**config.mk**
```make
export PLATFORM = ihp-sg13g2
export DESIGN_NAME = chan_mux_rr_flat
export DESIGN_NICKNAME = d
export VERILOG_FILES = /design/src/rtl/chan_mux_rr_if.sv /design/src/rtl/chan_mux_rr.sv /design/src/flat_wrapper.sv
export SDC_FILE = /design/constraint.sdc
export NUM_CORES = 1
export LEC_CHECK = 0
export BUFFER_PORTS_ARGS = -buffer_cell sg13g2_buf_2
export CORE_AREA = 25 25 228 211
export CTS_CLUSTER_DIAMETER = 30
export CTS_CLUSTER_SIZE = 7
export DETAILED_ROUTE_END_ITERATION = 10
export DIE_AREA = 0 0 253 236
export GPL_ROUTABILITY_DRIVEN = 0
export GPL_TIMING_DRIVEN = 0
export PLACE_DENSITY = 0.72
export RECOVER_POWER = 50
export SYNTH_ARGS = -nofsm -noshare
export SYNTH_HDL_FRONTEND = slang
export SYNTH_SLANG_ARGS = --single-unit
```
**constraint.sdc**
```tcl
create_clock -name clk -period 4.1 [get_ports clk]
set_input_delay 0.615 -clock clk [delete_from_list [all_inputs] [get_ports clk]]
set_output_delay 0.615 -clock clk [all_outputs]
set_load 0.02 [all_outputs]
```
**src/rtl/chan_mux_rr_if.sv**
```systemverilog
`default_nettype none
// ============================================================================
// Module      : chan_mux_rr_if
// Description : Handshake bundle for chan_mux_rr. The N inputs, the select
//               controls and the single registered output share one bundle.
//               master drives the sources and consumes the output; slave is
//               the multiplexer itself.
// Revision    : 1.0 - initial release
// ============================================================================
interface chan_mux_rr_if #(
  parameter int W = 32,
  parameter int N = 16
);
  localparam int SELW = $clog2(N);

  logic            mode;
  logic [SELW-1:0] select;
  logic [N*W-1:0]  in_data;
  logic [N-1:0]    in_valid;
  logic [N-1:0]    in_ready;
  logic [W-1:0]    out_data;
  logic [SELW-1:0] out_chan;
  logic            out_valid;
  logic            out_ready;

  modport master (
    output mode, select, in_data, in_valid, out_ready,
    input  in_ready, out_data, out_chan, out_valid
  );

  modport slave (
    input  mode, select, in_data, in_valid, out_ready,
    output in_ready, out_data, out_chan, out_valid
  );
endinterface
`default_nettype wire

```
**src/rtl/chan_mux_rr.sv**
```systemverilog
`default_nettype none
// ============================================================================
// Module      : chan_mux_rr
// Description : N-channel, W-bit multiplexer with a one-entry registered
//               output and valid/ready handshakes. Fixed-index selection
//               (mode=0) or round-robin over the valid channels (mode=1).
// Revision    : 1.0 - initial release
// ============================================================================
module chan_mux_rr #(
  parameter int W = 32,
  parameter int N = 16
) (
  input  logic          clk,
  input  logic          reset_n,
  chan_mux_rr_if.slave  bus
);
  localparam int SELW = $clog2(N);

  // N widened by one bit so the wrap compare in the search cannot overflow
  localparam logic [SELW:0]   c_n_ext = (SELW+1)'(N);
  localparam logic [SELW-1:0] c_last  = (SELW)'(N-1);

  logic [W-1:0]        r_out_data;
  logic [SELW-1:0]     r_out_chan;
  logic                r_out_valid;
  logic [SELW-1:0]     r_ptr;

  logic                w_load_en;
  logic [2**SELW-1:0]  w_valid_pad;
  logic                w_fix_valid;
  logic [SELW-1:0]     w_rr_grant;
  logic                w_rr_found;
  logic [SELW-1:0]     w_grant;
  logic                w_grant_valid;
  logic                w_xfer;
  logic [W-1:0]        w_grant_data;
  logic [N-1:0]        w_in_ready;

  // The output slot can take a word when empty or being drained this cycle
  assign w_load_en = !r_out_valid || bus.out_ready;

  // Zero-padded valids let an out-of-range select index safely read a 0
  assign w_valid_pad = (2**SELW)'(bus.in_valid);
  assign w_fix_valid = ({1'b0, bus.select} < c_n_ext) && w_valid_pad[bus.select];

  // Round-robin search: first valid channel starting at ptr, wrapping at N
  always_comb begin
    logic [SELW:0] v_idx;
    w_rr_grant = '0;
    w_rr_found = 1'b0;
    v_idx      = '0;
    for (int k = 0; k < N; k++) begin
      v_idx = {1'b0, r_ptr} + (SELW+1)'(k);
      if (v_idx >= c_n_ext) begin
        v_idx = v_idx - c_n_ext;
      end
      if (!w_rr_found && bus.in_valid[v_idx[SELW-1:0]]) begin
        w_rr_found = 1'b1;
        w_rr_grant = v_idx[SELW-1:0];
      end
    end
  end

  assign w_grant       = bus.mode ? w_rr_grant : bus.select;
  assign w_grant_valid = bus.mode ? w_rr_found : w_fix_valid;
  assign w_xfer        = w_load_en && w_grant_valid;

  // One-hot ready and data mux driven by the winning channel
  always_comb begin
    w_in_ready   = '0;
    w_grant_data = '0;
    for (int i = 0; i < N; i++) begin
      if (w_grant == (SELW)'(i)) begin
        w_in_ready[i] = w_xfer;
        w_grant_data  = bus.in_data[i*W +: W];
      end
    end
  end

  // Output register and round-robin pointer; ptr only moves on RR transfers
  always_ff @(posedge clk or negedge reset_n) begin
    if (!reset_n) begin
      r_out_data  <= '0;
      r_out_chan  <= '0;
      r_out_valid <= 1'b0;
      r_ptr       <= '0;
    end else begin
      if (w_load_en) begin
        if (w_grant_valid) begin
          r_out_data  <= w_grant_data;
          r_out_chan  <= w_grant;
          r_out_valid <= 1'b1;
        end else begin
          r_out_valid <= 1'b0;
        end
      end
      if (w_xfer && bus.mode) begin
        r_ptr <= (w_grant == c_last) ? '0 : w_grant + (SELW)'(1);
      end
    end
  end

  assign bus.in_ready  = w_in_ready;
  assign bus.out_data  = r_out_data;
  assign bus.out_chan  = r_out_chan;
  assign bus.out_valid = r_out_valid;

endmodule
`default_nettype wire

```
**src/flat_wrapper.sv**
```systemverilog
// flat-port wrapper written by rule: the top's interface ports become plain ports
module chan_mux_rr_flat 
#(
  parameter int W = 32,
  parameter int N = 16
)
  (clk, reset_n, bus_mode, bus_select, bus_in_data, bus_in_valid, bus_out_ready, bus_in_ready, bus_out_data, bus_out_chan, bus_out_valid);
  chan_mux_rr_if #(.W(W), .N(N)) bus_i ();
  input  logic clk;
  input  logic reset_n;
  input wire logic [$bits(bus_i.mode)-1:0] bus_mode;
  input wire logic [$bits(bus_i.select)-1:0] bus_select;
  input wire logic [$bits(bus_i.in_data)-1:0] bus_in_data;
  input wire logic [$bits(bus_i.in_valid)-1:0] bus_in_valid;
  input wire logic [$bits(bus_i.out_ready)-1:0] bus_out_ready;
  output wire logic [$bits(bus_i.in_ready)-1:0] bus_in_ready;
  output wire logic [$bits(bus_i.out_data)-1:0] bus_out_data;
  output wire logic [$bits(bus_i.out_chan)-1:0] bus_out_chan;
  output wire logic [$bits(bus_i.out_valid)-1:0] bus_out_valid;
  assign bus_i.mode = bus_mode;
  assign bus_i.select = bus_select;
  assign bus_i.in_data = bus_in_data;
  assign bus_i.in_valid = bus_in_valid;
  assign bus_i.out_ready = bus_out_ready;
  assign bus_in_ready = bus_i.in_ready;
  assign bus_out_data = bus_i.out_data;
  assign bus_out_chan = bus_i.out_chan;
  assign bus_out_valid = bus_i.out_valid;
  chan_mux_rr #(.W(W), .N(N)) u_core (.clk(clk), .reset_n(reset_n), .bus(bus_i));
endmodule
```
== Yosys cells after proc, flatten, opt, wreduce, memory -nomap -nowiden ==
Index checks and enable logic that the tools add are counted.

* Register bits: 41
* Output and inout port bits: 53
* Logic and storage cells: 238

* $add $sub $neg: 32
* Magnitude comparators: 33
* Equality and inequality tests: 15
* Mux-type cells: 118
* Reduce and logical (&&, ||, !) cells: 36

{| class="wikitable"
|+ Operators by type and width
! cell !! count
|-
| $mux 32 || 16
|-
| $mux 4 || 34
|-
| $lt 4x5->1 const B || 17
|-
| $ge 5x5->1 const B || 15
|-
| $bmux 1 s4 || 17
|-
| $sub 4x1->4 const B || 16
|-
| $mux 1 || 51
|-
| $add 4x4->5 const B || 8
|-
| $eq 4x4->1 const B || 8
|-
| $add 4x3->5 const B || 4
|-
| $logic_and 1x1->1 || 17
|-
| $eq 4x3->1 const B || 4
|-
| $logic_not 1->1 || 16
|-
| $add 4x2->5 const B || 2
|-
| $eq 4x2->1 const B || 2
|-
| $add 4x1->5 const B || 1
|-
| $ge 4x5->1 const B || 1
|-
| $add 4x1->4 const B || 1
|-
| $eq 4x1->1 const B || 1
|-
| $logic_not 4->1 || 1
|-
| $reduce_and 2->1 || 1
|-
| $logic_or 1x1->1 || 1
|}

== Logic depth before layout (Yosys ltp) ==
Gate-level depths: netlist (run 1).

* Depth after elaboration: 68
* Mapped depth: 22

== Least setup slack after synthesis (run 1) ==
OpenSTA, ideal clock, no wires.

* Kind: input -> output
* Start: input port bus_in_valid[15]
* End: output port bus_in_ready[10]
* Arrival: 2.859 ns
* Required time: 3.485 ns
* Slack: 0.626 ns
* Cell stages on the path: 18
* Path through: buf_2 -> mux4_1 -> buf_2 -> a221oi_1 -> buf_2 -> a22oi_1 -> buf_4 -> nor4_2 -> and3_1 -> a21o_1 -> a22oi_1 -> buf_4 -> nor4_1 -> buf_4 -> and2_1 -> buf_4 -> buf_4 -> and2_1

* Cells in the longest elaborated chain, start to end: 51
* Elaborated cells between the ends (all ways): 101
* Those cells by class: eq/ne: 1; mux: 69; reduce/logical: 31

{| class="wikitable"
|+ Ends and longest elaborated chain
! item !! RTL line !! source
|-
| from (decl) || flat_wrapper.sv:14 || <nowiki>input wire logic [$bits(bus_i.in_valid)-1:0] bus_in_valid;</nowiki>
|-
| $bmux 1 s4 || chan_mux_rr.sv:57 || <nowiki>if (!w_rr_found && bus.in_valid[v_idx[SELW-1:0]]) begin</nowiki>
|-
| $mux 1 (implied by the code) || chan_mux_rr.sv:57 ||
|-
| $mux 1 || chan_mux_rr.sv:57 ||
|-
| $logic_not 1->1 || chan_mux_rr.sv:57 ||
|-
| $logic_and 1x1->1 || chan_mux_rr.sv:57 ||
|-
| $mux 1 || chan_mux_rr.sv:57 ||
|-
| $logic_not 1->1 || chan_mux_rr.sv:57 ||
|-
| $logic_and 1x1->1 || chan_mux_rr.sv:57 ||
|-
| (+35 left out) || -- ||
|-
| $logic_and 1x1->1 || chan_mux_rr.sv:57 ||
|-
| $mux 1 || chan_mux_rr.sv:57 ||
|-
| $logic_not 1->1 || chan_mux_rr.sv:57 ||
|-
| $logic_and 1x1->1 || chan_mux_rr.sv:57 ||
|-
| $mux 4 / $mux 1 (equally long branches) || chan_mux_rr.sv:57 ||
|-
| $mux 4 / $mux 1 (equally long branches) || chan_mux_rr.sv:64, chan_mux_rr.sv:65 ||
|-
| $eq 4x4->1 / $logic_and 1x1->1 (equally long branches) || chan_mux_rr.sv:73, chan_mux_rr.sv:66 ||
|-
| $mux 1 * || chan_mux_rr.sv:73 || <nowiki>if (w_grant == (SELW)'(i)) begin</nowiki>
|-
| to (decl) || flat_wrapper.sv:16 || <nowiki>output wire logic [$bits(bus_i.in_ready)-1:0] bus_in_ready;</nowiki>
|}

Mark *: on every way between the ends. The rest lies on a longest branch, timed or not. The select of a mux whose other input is x is not followed.

== Worst setup path in the final report (run 1) ==
* Start: input port bus_in_valid[6]
* End: register u_core.r_out_data[5], in the netlist u_core.bus.out_data[5]

* Cells in the longest elaborated chain, start to end: 66
* Elaborated cells between the ends (all ways): 131
* Those cells by class: eq/ne: 15; mux: 84; reduce/logical: 32

{| class="wikitable"
|+ Ends and longest elaborated chain
! item !! RTL line !! source
|-
| $bmux 1 s4 || chan_mux_rr.sv:57 ||
|-
| $mux 1 (implied by the code) || chan_mux_rr.sv:57 ||
|-
| $mux 1 || chan_mux_rr.sv:57 ||
|-
| $logic_not 1->1 || chan_mux_rr.sv:57 ||
|-
| $logic_and 1x1->1 || chan_mux_rr.sv:57 ||
|-
| $mux 1 || chan_mux_rr.sv:57 ||
|-
| $logic_not 1->1 || chan_mux_rr.sv:57 ||
|-
| $logic_and 1x1->1 || chan_mux_rr.sv:57 ||
|-
| (+35 left out) || -- ||
|-
| $logic_and 1x1->1 || chan_mux_rr.sv:57 ||
|-
| $mux 1 || chan_mux_rr.sv:57 ||
|-
| $logic_not 1->1 || chan_mux_rr.sv:57 ||
|-
| $logic_and 1x1->1 || chan_mux_rr.sv:57 ||
|-
| $mux 4 || chan_mux_rr.sv:57 ||
|-
| $mux 4 || chan_mux_rr.sv:64 || <nowiki>assign w_grant = bus.mode ? w_rr_grant : bus.select;</nowiki>
|-
| $logic_not 4->1 || chan_mux_rr.sv:73 ||
|-
| $mux 32 (16 in a row) || chan_mux_rr.sv:73 ||
|-
| to (signal assigned) || chan_mux_rr.sv:90 || <nowiki>r_out_data <= w_grant_data;</nowiki>
|-
| to (decl) || chan_mux_rr.sv:23 || <nowiki>logic [W-1:0] r_out_data;</nowiki>
|}

Parallel ways exist; a longest one is shown, timed or not. The select of a mux whose other input is x is not followed.
A chain may end at the register's enable or synchronous reset.

==> metrics.yaml, run 1 <==
sta:
  slew_viol_final: 0
  fin_ws_ns: 0.03051
  setup_violations: 0
  max_freq_mhz: 245.7
  maxSlewHeadroom_pct: 76.69
  timing_hold_violations_final: 0
  tightest_slew_ns: 0.5844
  fin_crit_sh_pct: 99.26
  skew_ns: 0.006646
  whs_ns: 0.2852
  layout_min_cycle_time_ns: 4.069
  fin_tns_setup_ns: 0
  drv_fanout: 0
setup_path:
  r2r_setup_slack_ns: 0.06
  cp.depth: 32
  cp-startpoint: "bus_in_valid[6]"
  arrival_ns: 4.12
  endpoint: "u_core.bus.out_data[5]"
  worst_setup_path_end_kind: "register"
  cp_num_buf_inv: 20
  slowest_delay_ns: 0.25
  crit_fanout: 8
  worst_path_max_delay_cell: "mux4_1"
  cp.required_ns: 4.15
  timing.rr.end: "u_core.bus.out_data[5]"
  crit_top_cell: "buf_1"
  r2r_cells: 33
  crit_type: "primary input to register"
  r2r-start: "u_core.r_ptr[0]"
  cp_top_family: "buffers and inverters"
  startpoint_type: "primary input"
floorplanning:
  num_rows: 48
  die_h_um: 236
  io_pins: 589
  die_w_um: 253
  die_area_sq_um: 59710
  tap_cells: 0
  start_util_pct: 39.78
  coreArea_sq_um: 36750
drt:
  vias_per_cell: 7.697
  avgRoutedWirePerCell_um: 54.46
  dr.pass1.iters: 5
  wl_metal2_um: 35380
  post-route-drc-count: 0
  vias: 14055
  dr_wl_metal3_um: 48130
  drt_iter0_markers: 1986
  wl_um: 99450
  ant_nets: 0
  wl_metal4_um: 12600
clocking:
  cts_tree: "done"
  cts.htree.levels: 3
  cts_hold_buf: 0
  cts_inserted_buffers: 9
  clockBufferDepth: 2
  clock_latency_ns: 0.19
  cts.sinks: 41
  cts_root_buf: "buf_8"
  clk_pin_slew_ns: 0.03
place:
  dp_hpwl_um: 86250
  placed_cells: 1747
  post-place-ws_ns: -0.8149
  port_buffers: 572
run_status:
  status: "complete, no violations"
global_route:
  grt_pass1_vias: 13089
  grt_max_degree: 9
  grt_first_pass_wirelength_um: 127100
  grt.total_usage_pct: 20.59
  antenna_found_initial: 0
  grt_remaining_overflow: 0
layout:
  fin_cells: 1826
  layout_commonest_cell: "buf_2"
  nNetsFinal: 2357
  synthToLayoutAreaGrowth_pct: 47.27
  nFillCells: 2151
  drive_above_1_share_pct: 38.83
  final_cell_mix: "buf_2 (594), buf_1 (189), a22oi_1 (183), mux2_1 (103), nand2_1 (64)"
  antenna_cells: 0
power:
  p_leak_nw: 1092
  power_mw: 8.231
  ir_drop_uv: 26960
  power_density_nw_per_um2: 382.3
yosys:
  ys_seq_elements: 41
  syn_area_sq_um: 14620
  synth_area_per_cell_sq_um: 13.43
  synth_nets: 1625
  ys_dominant_reg_cell: "dfrbpq_1"
  ys_warn_count: 1
  ys_seq_area_share_pct: 13.74
  synthDistinctLibCells: 37
  synthCells: 1089
worst_hold_path:
  min_from: "u_core.bus.out_chan[2]"
  hold_class: "register to register"
flow_run:
  drv_cap: 0
-- sequential cells by signal (all words and copies together), names as in the netlist --
| name | count |
|---|---|
| u_core.bus.out_chan | 4 |
| u_core.r_ptr | 4 |
| u_core.bus.out_data | 32 |
| u_core.bus.out_valid | 1 |
-- worst register-to-register path, delay by kind of cell, from the launching register on --
kind,cells,stage delay (ns)
buffers and inverters,22,1.99
and+or+nand+nor,6,0.97
muxes,2,0.50
AOI/OAI and AO/OA,3,0.24
DFF,1,0.21
-- synth_stat cells (2+ instances only) --
master,instances,area share (%)
a21o_1,26,2.3
a21oi_1,50,3.1
a221oi_1,39,3.9
a22oi_1,183,14
and2_1,58,3.6
and3_1,24,2.1
and4_1,51,5.1
buf_1,51,2.5
buf_2,45,2.8
buf_4,26,2.6
buf_8,10,1.6
dfrbpq_1,41,14
inv_1,53,2.0
mux2_1,104,13
mux4_1,39,10
nand2_1,67,3.3
nand2_2,2,0.15
nand2b_1,19,1.2
nand3_1,21,1.3
nand3b_1,7,0.61
nand4_1,8,0.60
nor2_1,50,2.5
nor2_2,8,0.60
nor2b_1,7,0.43
nor3_1,19,1.2
nor3_2,4,0.45
nor4_1,7,0.52
o21ai_1,40,2.5
or2_1,9,0.56
or3_1,3,0.26
or4_1,4,0.40
xnor2_1,9,0.89
-- power breakdown --
group | internal [mW] | switching (mW)
clock | 0.167 | 0.136
sequential | 0.826 | 0.0700
combinational | 2.97 | 4.06
total | 3.96 | 4.27
-- routing by layer --
| metal | vias to the layer above | part of all wire [%] | global-route usage (%) |
|---|---|---|---|
| Metal2 | 6682 | 36 | 40.37 |
| Metal4 | 228 | 13 | 3.461 |
| Metal5 | - | 3.4 | 1.640 |
| Metal1 | 5694 | - | - |
| Metal3 | 1451 | 48 | 37.23 |
-- metrics by stage --
step                      util, %  area, sq um
final                       58.59        21530
after floorplan                 -        14620
after global routing        58.59        21530
after global placement      53.90        19810
after detailed placement    55.60        20430
after CTS                   57.29        21060
-- how the worst min path moves through the flow --
stage,endpoint,slack (ns),cells after the start
floorplan,u_core.bus.out_chan[0],0.32,2
global placement,u_core.bus.out_chan[3],0.27,2
detailed placement,u_core.bus.out_chan[2],0.28,2
CTS,u_core.bus.out_chan[2],0.29,2
global route,u_core.bus.out_chan[2],0.31,2
finish,u_core.bus.out_chan[2],0.29,2
-- timing repair --
action,4_1_cts,5_1_grt
resized for setup,63,48
setup buffers,23,45
pin swaps,12,17
endpoints found under the setup margin,52,43
-- cells by family (layout without fill, tap and decap cells) --
kind of cell / count (synthesis) / in the layout / synth area share (%)
buf+inv: 187 / 924 / 11.86
xor+xnor: 9 / 9 / 0.8939
mux: 143 / 143 / 23.08
flops: 41 / 41 / 13.74
simple gates: 370 / 370 / 25.02
compound gates: 339 / 339 / 25.41
-- cell type report --
type,count,area (sq um),area share [%]
clock inverter,7,38.10,0.1770
timing repair buffer,726,6568,30.50
buffer,128,1453,6.750
inverter,54,295.7,1.374
clock buffer,9,212.3,0.9859
sequential,41,2009,9.328
multi-input combinational,861,10960,50.88
Power figures use the tool's default switching activity.
==> run 2: changes to the inputs <==
Settings changed: MAX_ROUTING_LAYER from default to Metal4.
==> run 2 against run 1 <==
- the flow now finishes with violations (setup timing)
- power rose by 1.9%
- highest routed layer is now Metal4
- critical path type unchanged
- final cell count rose by 0.88%
- global-route usage rose by 8.0 points
- largest power group unchanged
- worst setup slack got worse by 0.093 ns
- via count rose by 1.4%
- count of clock-buffer cells in the layout did not move
- register-to-register slack got worse by 0.10 ns
- first-iteration DRC count rose by 22%
==> metrics.yaml, run 2 (synthesis gave the netlist of run 1 again) <==
run_status:
  status: "complete, but fails checks"
  violations: "setup timing"
drt:
  post-route-drc-count: 0
  dr.pass1.iters: 6
  vias: 14248
  drt_iter0_markers: 2432
  ant_nets: 0
  wl_um: 100400
  vias_per_cell: 7.735
  avgRoutedWirePerCell_um: 54.52
setup_path:
  startpoint_type: "primary input"
  crit_top_cell: "buf_1"
  crit_type: "primary input to register"
  worst_setup_path_end_kind: "register"
  slowest_delay_ns: 0.22
  arrival_ns: 4.21
  r2r_setup_slack_ns: -0.04
  cp.required_ns: 4.15
  r2r-start: "u_core.r_ptr[3]"
  endpoint: "u_core.bus.out_data[20]"
  r2r_cells: 34
  worst_path_max_delay_cell: "mux4_1"
  cp-startpoint: "bus_in_valid[15]"
  timing.rr.end: "u_core.bus.out_data[20]"
  crit_fanout: 8
power:
  power_mw: 8.389
  p_leak_nw: 1083
  ir_drop_uv: 23580
  power_density_nw_per_um2: 386.9
sta:
  slew_viol_final: 0
  timing_hold_violations_final: 0
  setup_violations: 6
  tightest_slew_ns: 0.6569
  max_freq_mhz: 240.2
  maxSlewHeadroom_pct: 73.80
  drv_fanout: 0
  skew_ns: 0.007688
  fin_tns_setup_ns: -0.2285
  fin_crit_sh_pct: 101.5
  whs_ns: 0.2884
  fin_ws_ns: -0.06255
  layout_min_cycle_time_ns: 4.163
layout:
  final_cell_mix: "buf_2 (593), buf_1 (202), a22oi_1 (183), mux2_1 (103), nand2_1 (64)"
  final_util_pct: 58.99
  final_area_sq_um: 21680
  largest_register_ffs: 32
  drive_above_1_share_pct: 38.71
  synthToLayoutAreaGrowth_pct: 48.29
  nNetsFinal: 2373
  layout_commonest_cell: "buf_2"
  antenna_cells: 0
floorplanning:
  num_rows: 48
  die_h_um: 236
  die_w_um: 253
  die_area_sq_um: 59710
  io_pins: 589
  coreArea_sq_um: 36750
  tap_cells: 0
  start_util_pct: 39.78
global_route:
  grt_first_pass_wirelength_um: 128400
  grt_max_degree: 9
  grt_pass1_vias: 13113
  grt_remaining_overflow: 0
  grt.total_usage_pct: 28.62
  antenna_found_initial: 0
place:
  dp_hpwl_um: 86250
  port_buffers: 572
  place_area_sq_um: 20430
flow_run:
  drv_cap: 0
clocking:
  cts_root_buf: "buf_8"
  clk_pin_slew_ns: 0.03
  cts_tree: "done"
  cts.htree.levels: 3
  clock_latency_ns: 0.19
  cts_hold_buf: 0
  cts.sinks: 41
  cts_inserted_buffers: 9
  clockBufferDepth: 2
worst_hold_path:
  hold_path_depth: 2
  hold_class: "register to register"
-- run 2: cell count changes in the layout (fill, tap and decap cells not counted), sizes merged --
| cell | previous run | this run |
|---|---|---|
| buf | 863 | 879 |
-- run 2: worst min path at each step --
stage | startpoint | end | slack (ns)
floorplan | u_core.bus.out_chan[0] | u_core.bus.out_chan[0] | 0.32
global placement | u_core.bus.out_chan[3] | u_core.bus.out_chan[3] | 0.27
detailed placement | u_core.bus.out_chan[2] | u_core.bus.out_chan[2] | 0.28
CTS | u_core.bus.out_chan[2] | u_core.bus.out_chan[2] | 0.29
global route | u_core.bus.out_chan[2] | u_core.bus.out_chan[2] | 0.31
finish | u_core.bus.out_chan[2] | u_core.bus.out_chan[2] | 0.29
-- run 2: critical path, delay by kind of cell --
kind | cells | cell delay [ns]
buffers and inverters | 22 | 2.12
AND/OR/NAND/NOR | 5 | 0.74
multiplexers | 1 | 0.22
AO/OA/AOI/OAI | 5 | 0.49
-- run 2: power by group --
part	internal (mW)	switching, mW	total (mW)
clock network	0.167	0.139	0.307
logic	3.01	4.18	7.18
registers	0.827	0.0713	0.898
total	4.00	4.39	8.39
-- run 2: per-stage QoR --
step | setup WS, ns | cells
finish | -0.06255 | 1842
floorplan | 0.6262 | 1089
global placement | -0.1406 | 1661
detailed placement | -0.8149 | 1747
CTS | 0.001726 | 1785
global route | -0.1599 | 1842
-- run 2: final cells by class --
cell class | instances | area, sq um
Fill cell | 2149 | 15070
Clock buffer | 9 | 212.3
Clock inverter | 7 | 38.10
Sequential cell | 41 | 2010
Buffer | 131 | 1482
Inverter | 54 | 295.7
Timing Repair Buffer | 739 | 6682
Multi-Input combinational cell | 861 | 10960
-- run 2: layer usage --
metal   part of all wire (%)  track usage (%)  vias up  wire length [um]
Metal4                    13            1.749        0             12800
Metal1                     -                -     5735                 -
Metal3                    51            38.89     1630             51630
Metal2                    36            42.22     6883             35990
Metal5                     0                -        -                 0
-- run 2: what timing repair did --
action / in CTS / in global routing
gates resized for setup: 63 / 50
pin swaps: 12 / 18
endpoints found under the setup margin: 52 / 45
setup buffers: 23 / 58
==> run 3: changes to the inputs <==
Settings changed: ABC_AREA from default to 1, CORE_AREA 25 25 228 211 to 25 25 240 222, DIE_AREA 0 0 253 236 to 0 0 265 247, PLACE_DENSITY 0.72 to 0.7, TNS_END_PERCENT from default to 30.
==> run 3 against run 2 <==
- the flow now finishes without violations
- register-to-register slack better by 0.13 ns
- area after synthesis increased by 13%
- maximum frequency increased by 2.6%
- critical path type is now register to output pin
==> metrics.yaml, run 3 <==
run_status:
  status: "complete, no violations"
flow_run:
  drv_cap: 0
floorplanning:
  die_w_um: 265
  die_h_um: 247
  num_rows: 51
  start_util_pct: 39.84
  tap_cells: 0
  io_pins: 589
  coreArea_sq_um: 41360
  die_area_sq_um: 65460
global_route:
  antenna_found_initial: 0
  grt_remaining_overflow: 0
  grt_first_pass_wirelength_um: 137800
  grt.total_usage_pct: 27.78
  grt_pass1_vias: 15196
  grt_max_degree: 9
clocking:
  cts_tree: "done"
  cts_hold_buf: 0
  cts.htree.levels: 3
  clockBufferDepth: 2
  cts.sinks: 41
  cts_inserted_buffers: 9
  clock_latency_ns: 0.17
  cts_root_buf: "buf_8"
  clk_pin_slew_ns: 0.03
setup_path:
  arrival_ns: 3.44
  crit_type: "register to output pin"
  worst_path_max_delay_cell: "dfrbpq_2"
  slowest_delay_ns: 0.20
  worst_setup_path_end_kind: "output pin"
  cp.required_ns: 3.48
  startpoint_type: "register"
  cp_num_buf_inv: 12
  crit_fanout: 8
  cp-startpoint: "u_core.r_ptr[0]"
  crit_top_cell: "buf_8"
  r2r-start: "u_core.r_ptr[0]"
  cp_top_family: "simple AND/OR/NAND/NOR gates"
sta:
  timing_hold_violations_final: 0
  fin_crit_sh_pct: 98.97
  setup_violations: 0
  rsz0062_at_grt: "yes"
  slew_viol_final: 0
  max_freq_mhz: 246.5
  tightest_slew_ns: 0.3937
  fin_ws_ns: 0.04238
  skew_ns: 0.002891
  fin_tns_setup_ns: 0
  layout_min_cycle_time_ns: 4.058
  maxSlewHeadroom_pct: 84.30
  drv_fanout: 0
yosys:
  synth_area_leaders: "nand3_1 (29%), nand2_1 (18%), dfrbpq_1 (12%)"
  synth_area_per_cell_sq_um: 10.03
  ys_seq_area_share_pct: 12.19
  ys_top_cells_by_count: "nand3_1 (519), nand2_1 (416), nor2_1 (134)"
  ys_warn_count: 1
  synth_nets: 2179
  yosysMostFrequentCell: "nand3_1"
  synthDistinctLibCells: 31
  ys_dominant_reg_cell: "dfrbpq_1"
  yosysTopAreaCell: "nand3_1"
  ys_seq_elements: 41
  synth_top_area_share_pct: 28.57
  syn_area_sq_um: 16480
  synthCells: 1643
place:
  placed_cells: 2356
  dp_hpwl_um: 92080
  post-place-ws_ns: -1.021
  port_buffers: 586
drt:
  post-route-drc-count: 0
  dr.pass1.iters: 6
  ant_nets: 0
  drt_iter0_markers: 2592
  vias_per_cell: 6.649
  avgRoutedWirePerCell_um: 42.73
  vias: 16309
  wl_um: 104800
layout:
  antenna_cells: 0
  nNetsFinal: 2984
  final_cell_mix: "buf_2 (594), nand3_1 (519), nand2_1 (390), buf_1 (209), nor2_1 (115)"
  drive_above_1_share_pct: 34.28
  layout_commonest_cell: "buf_2"
  largest_register_ffs: 32
  synthToLayoutAreaGrowth_pct: 48.13
  final_util_pct: 59.02
  fin_cells: 2453
worst_hold_path:
  min_from: "u_core.bus.out_chan[3]"
  hold_class: "register to register"
run 3: cell count changes in the layout (fill, tap and decap cells not counted), moves of 31 or more:
cell	previous run	this run
a21oi_1	49	18
a221oi_1	39	2
a22oi_1	183	1
and2_1	57	0
and4_1	51	0
buf_8	31	69
mux2_1	103	1
mux4_1	39	0
nand2_1	64	390
nand2_2	5	41
nand3_1	21	519
nor2_1	46	115
nor2b_1	6	75
run 3: logic make-up after synthesis:
group	count (synthesis)	synth area share, %
flip-flops	41	12.19
AO/OA/AOI/OAI	82	4.701
AND/OR/NAND/NOR	1297	66.75
XOR/XNOR	11	0.9688
multiplexers	1	0.1101
buffers and inverters	211	15.28
run 3: area by class of cell:
| type | count | area, sq um |
|---|---|---|
| fillers | 2612 | 16950 |
| multi-input cells | 1391 | 12150 |
| clock inverters | 7 | 38.10 |
| repair buffers | 796 | 7388 |
| plain buffers | 124 | 2130 |
| flip-flops and latches | 41 | 2012 |
| inverters | 85 | 477.2 |
| clock buffers | 9 | 212.3 |
run 3: worst paths after layout:
check	end	slack [ns]	cells past startpoint
setup / recovery	bus_in_ready[6]	0.04	33
setup reg to reg	u_core.bus.out_data[27]	0.09	37
hold / removal	u_core.bus.out_chan[3]	0.30	2
hold reg to reg	u_core.bus.out_chan[3]	0.30	2
max in group asynchronous	u_core.bus.out_data[14]	2.63	4
min in group asynchronous	u_core.bus.out_data[26]	0.89	2
run 3: what timing repair did:
action,in CTS,in global routing
resized for setup,92,86
pin swaps,28,49
endpoints found under the setup margin,51,48
setup buffers,45,41
run 3: worst min-delay path: stages (launching register included):
cell      delay, ns
dfrbpq_1       0.17
inv_1          0.04
o21ai_1        0.05
run 3: through the flow:
stage	hold WS [ns]	cell area (sq um)
after floorplan	0.3373	16480
after global routing	0.3132	24410
after detailed placement	0.2993	22720
after CTS	0.3088	23720
after global placement	0.2939	21800
final	0.3002	24410
run 3: per-layer routing:
layer   up-vias  wire (um)  track usage [%]
Metal1     7087          -                -
Metal2     7731      44490            46.66
Metal3     1491      46910            33.01
Metal4        0      13410            2.374
Metal5        -          0                -
Power of run 3 is left out: the tool's default activity adds up to more than one toggle a clock period on the data nets, which glitch-free logic cannot reach.
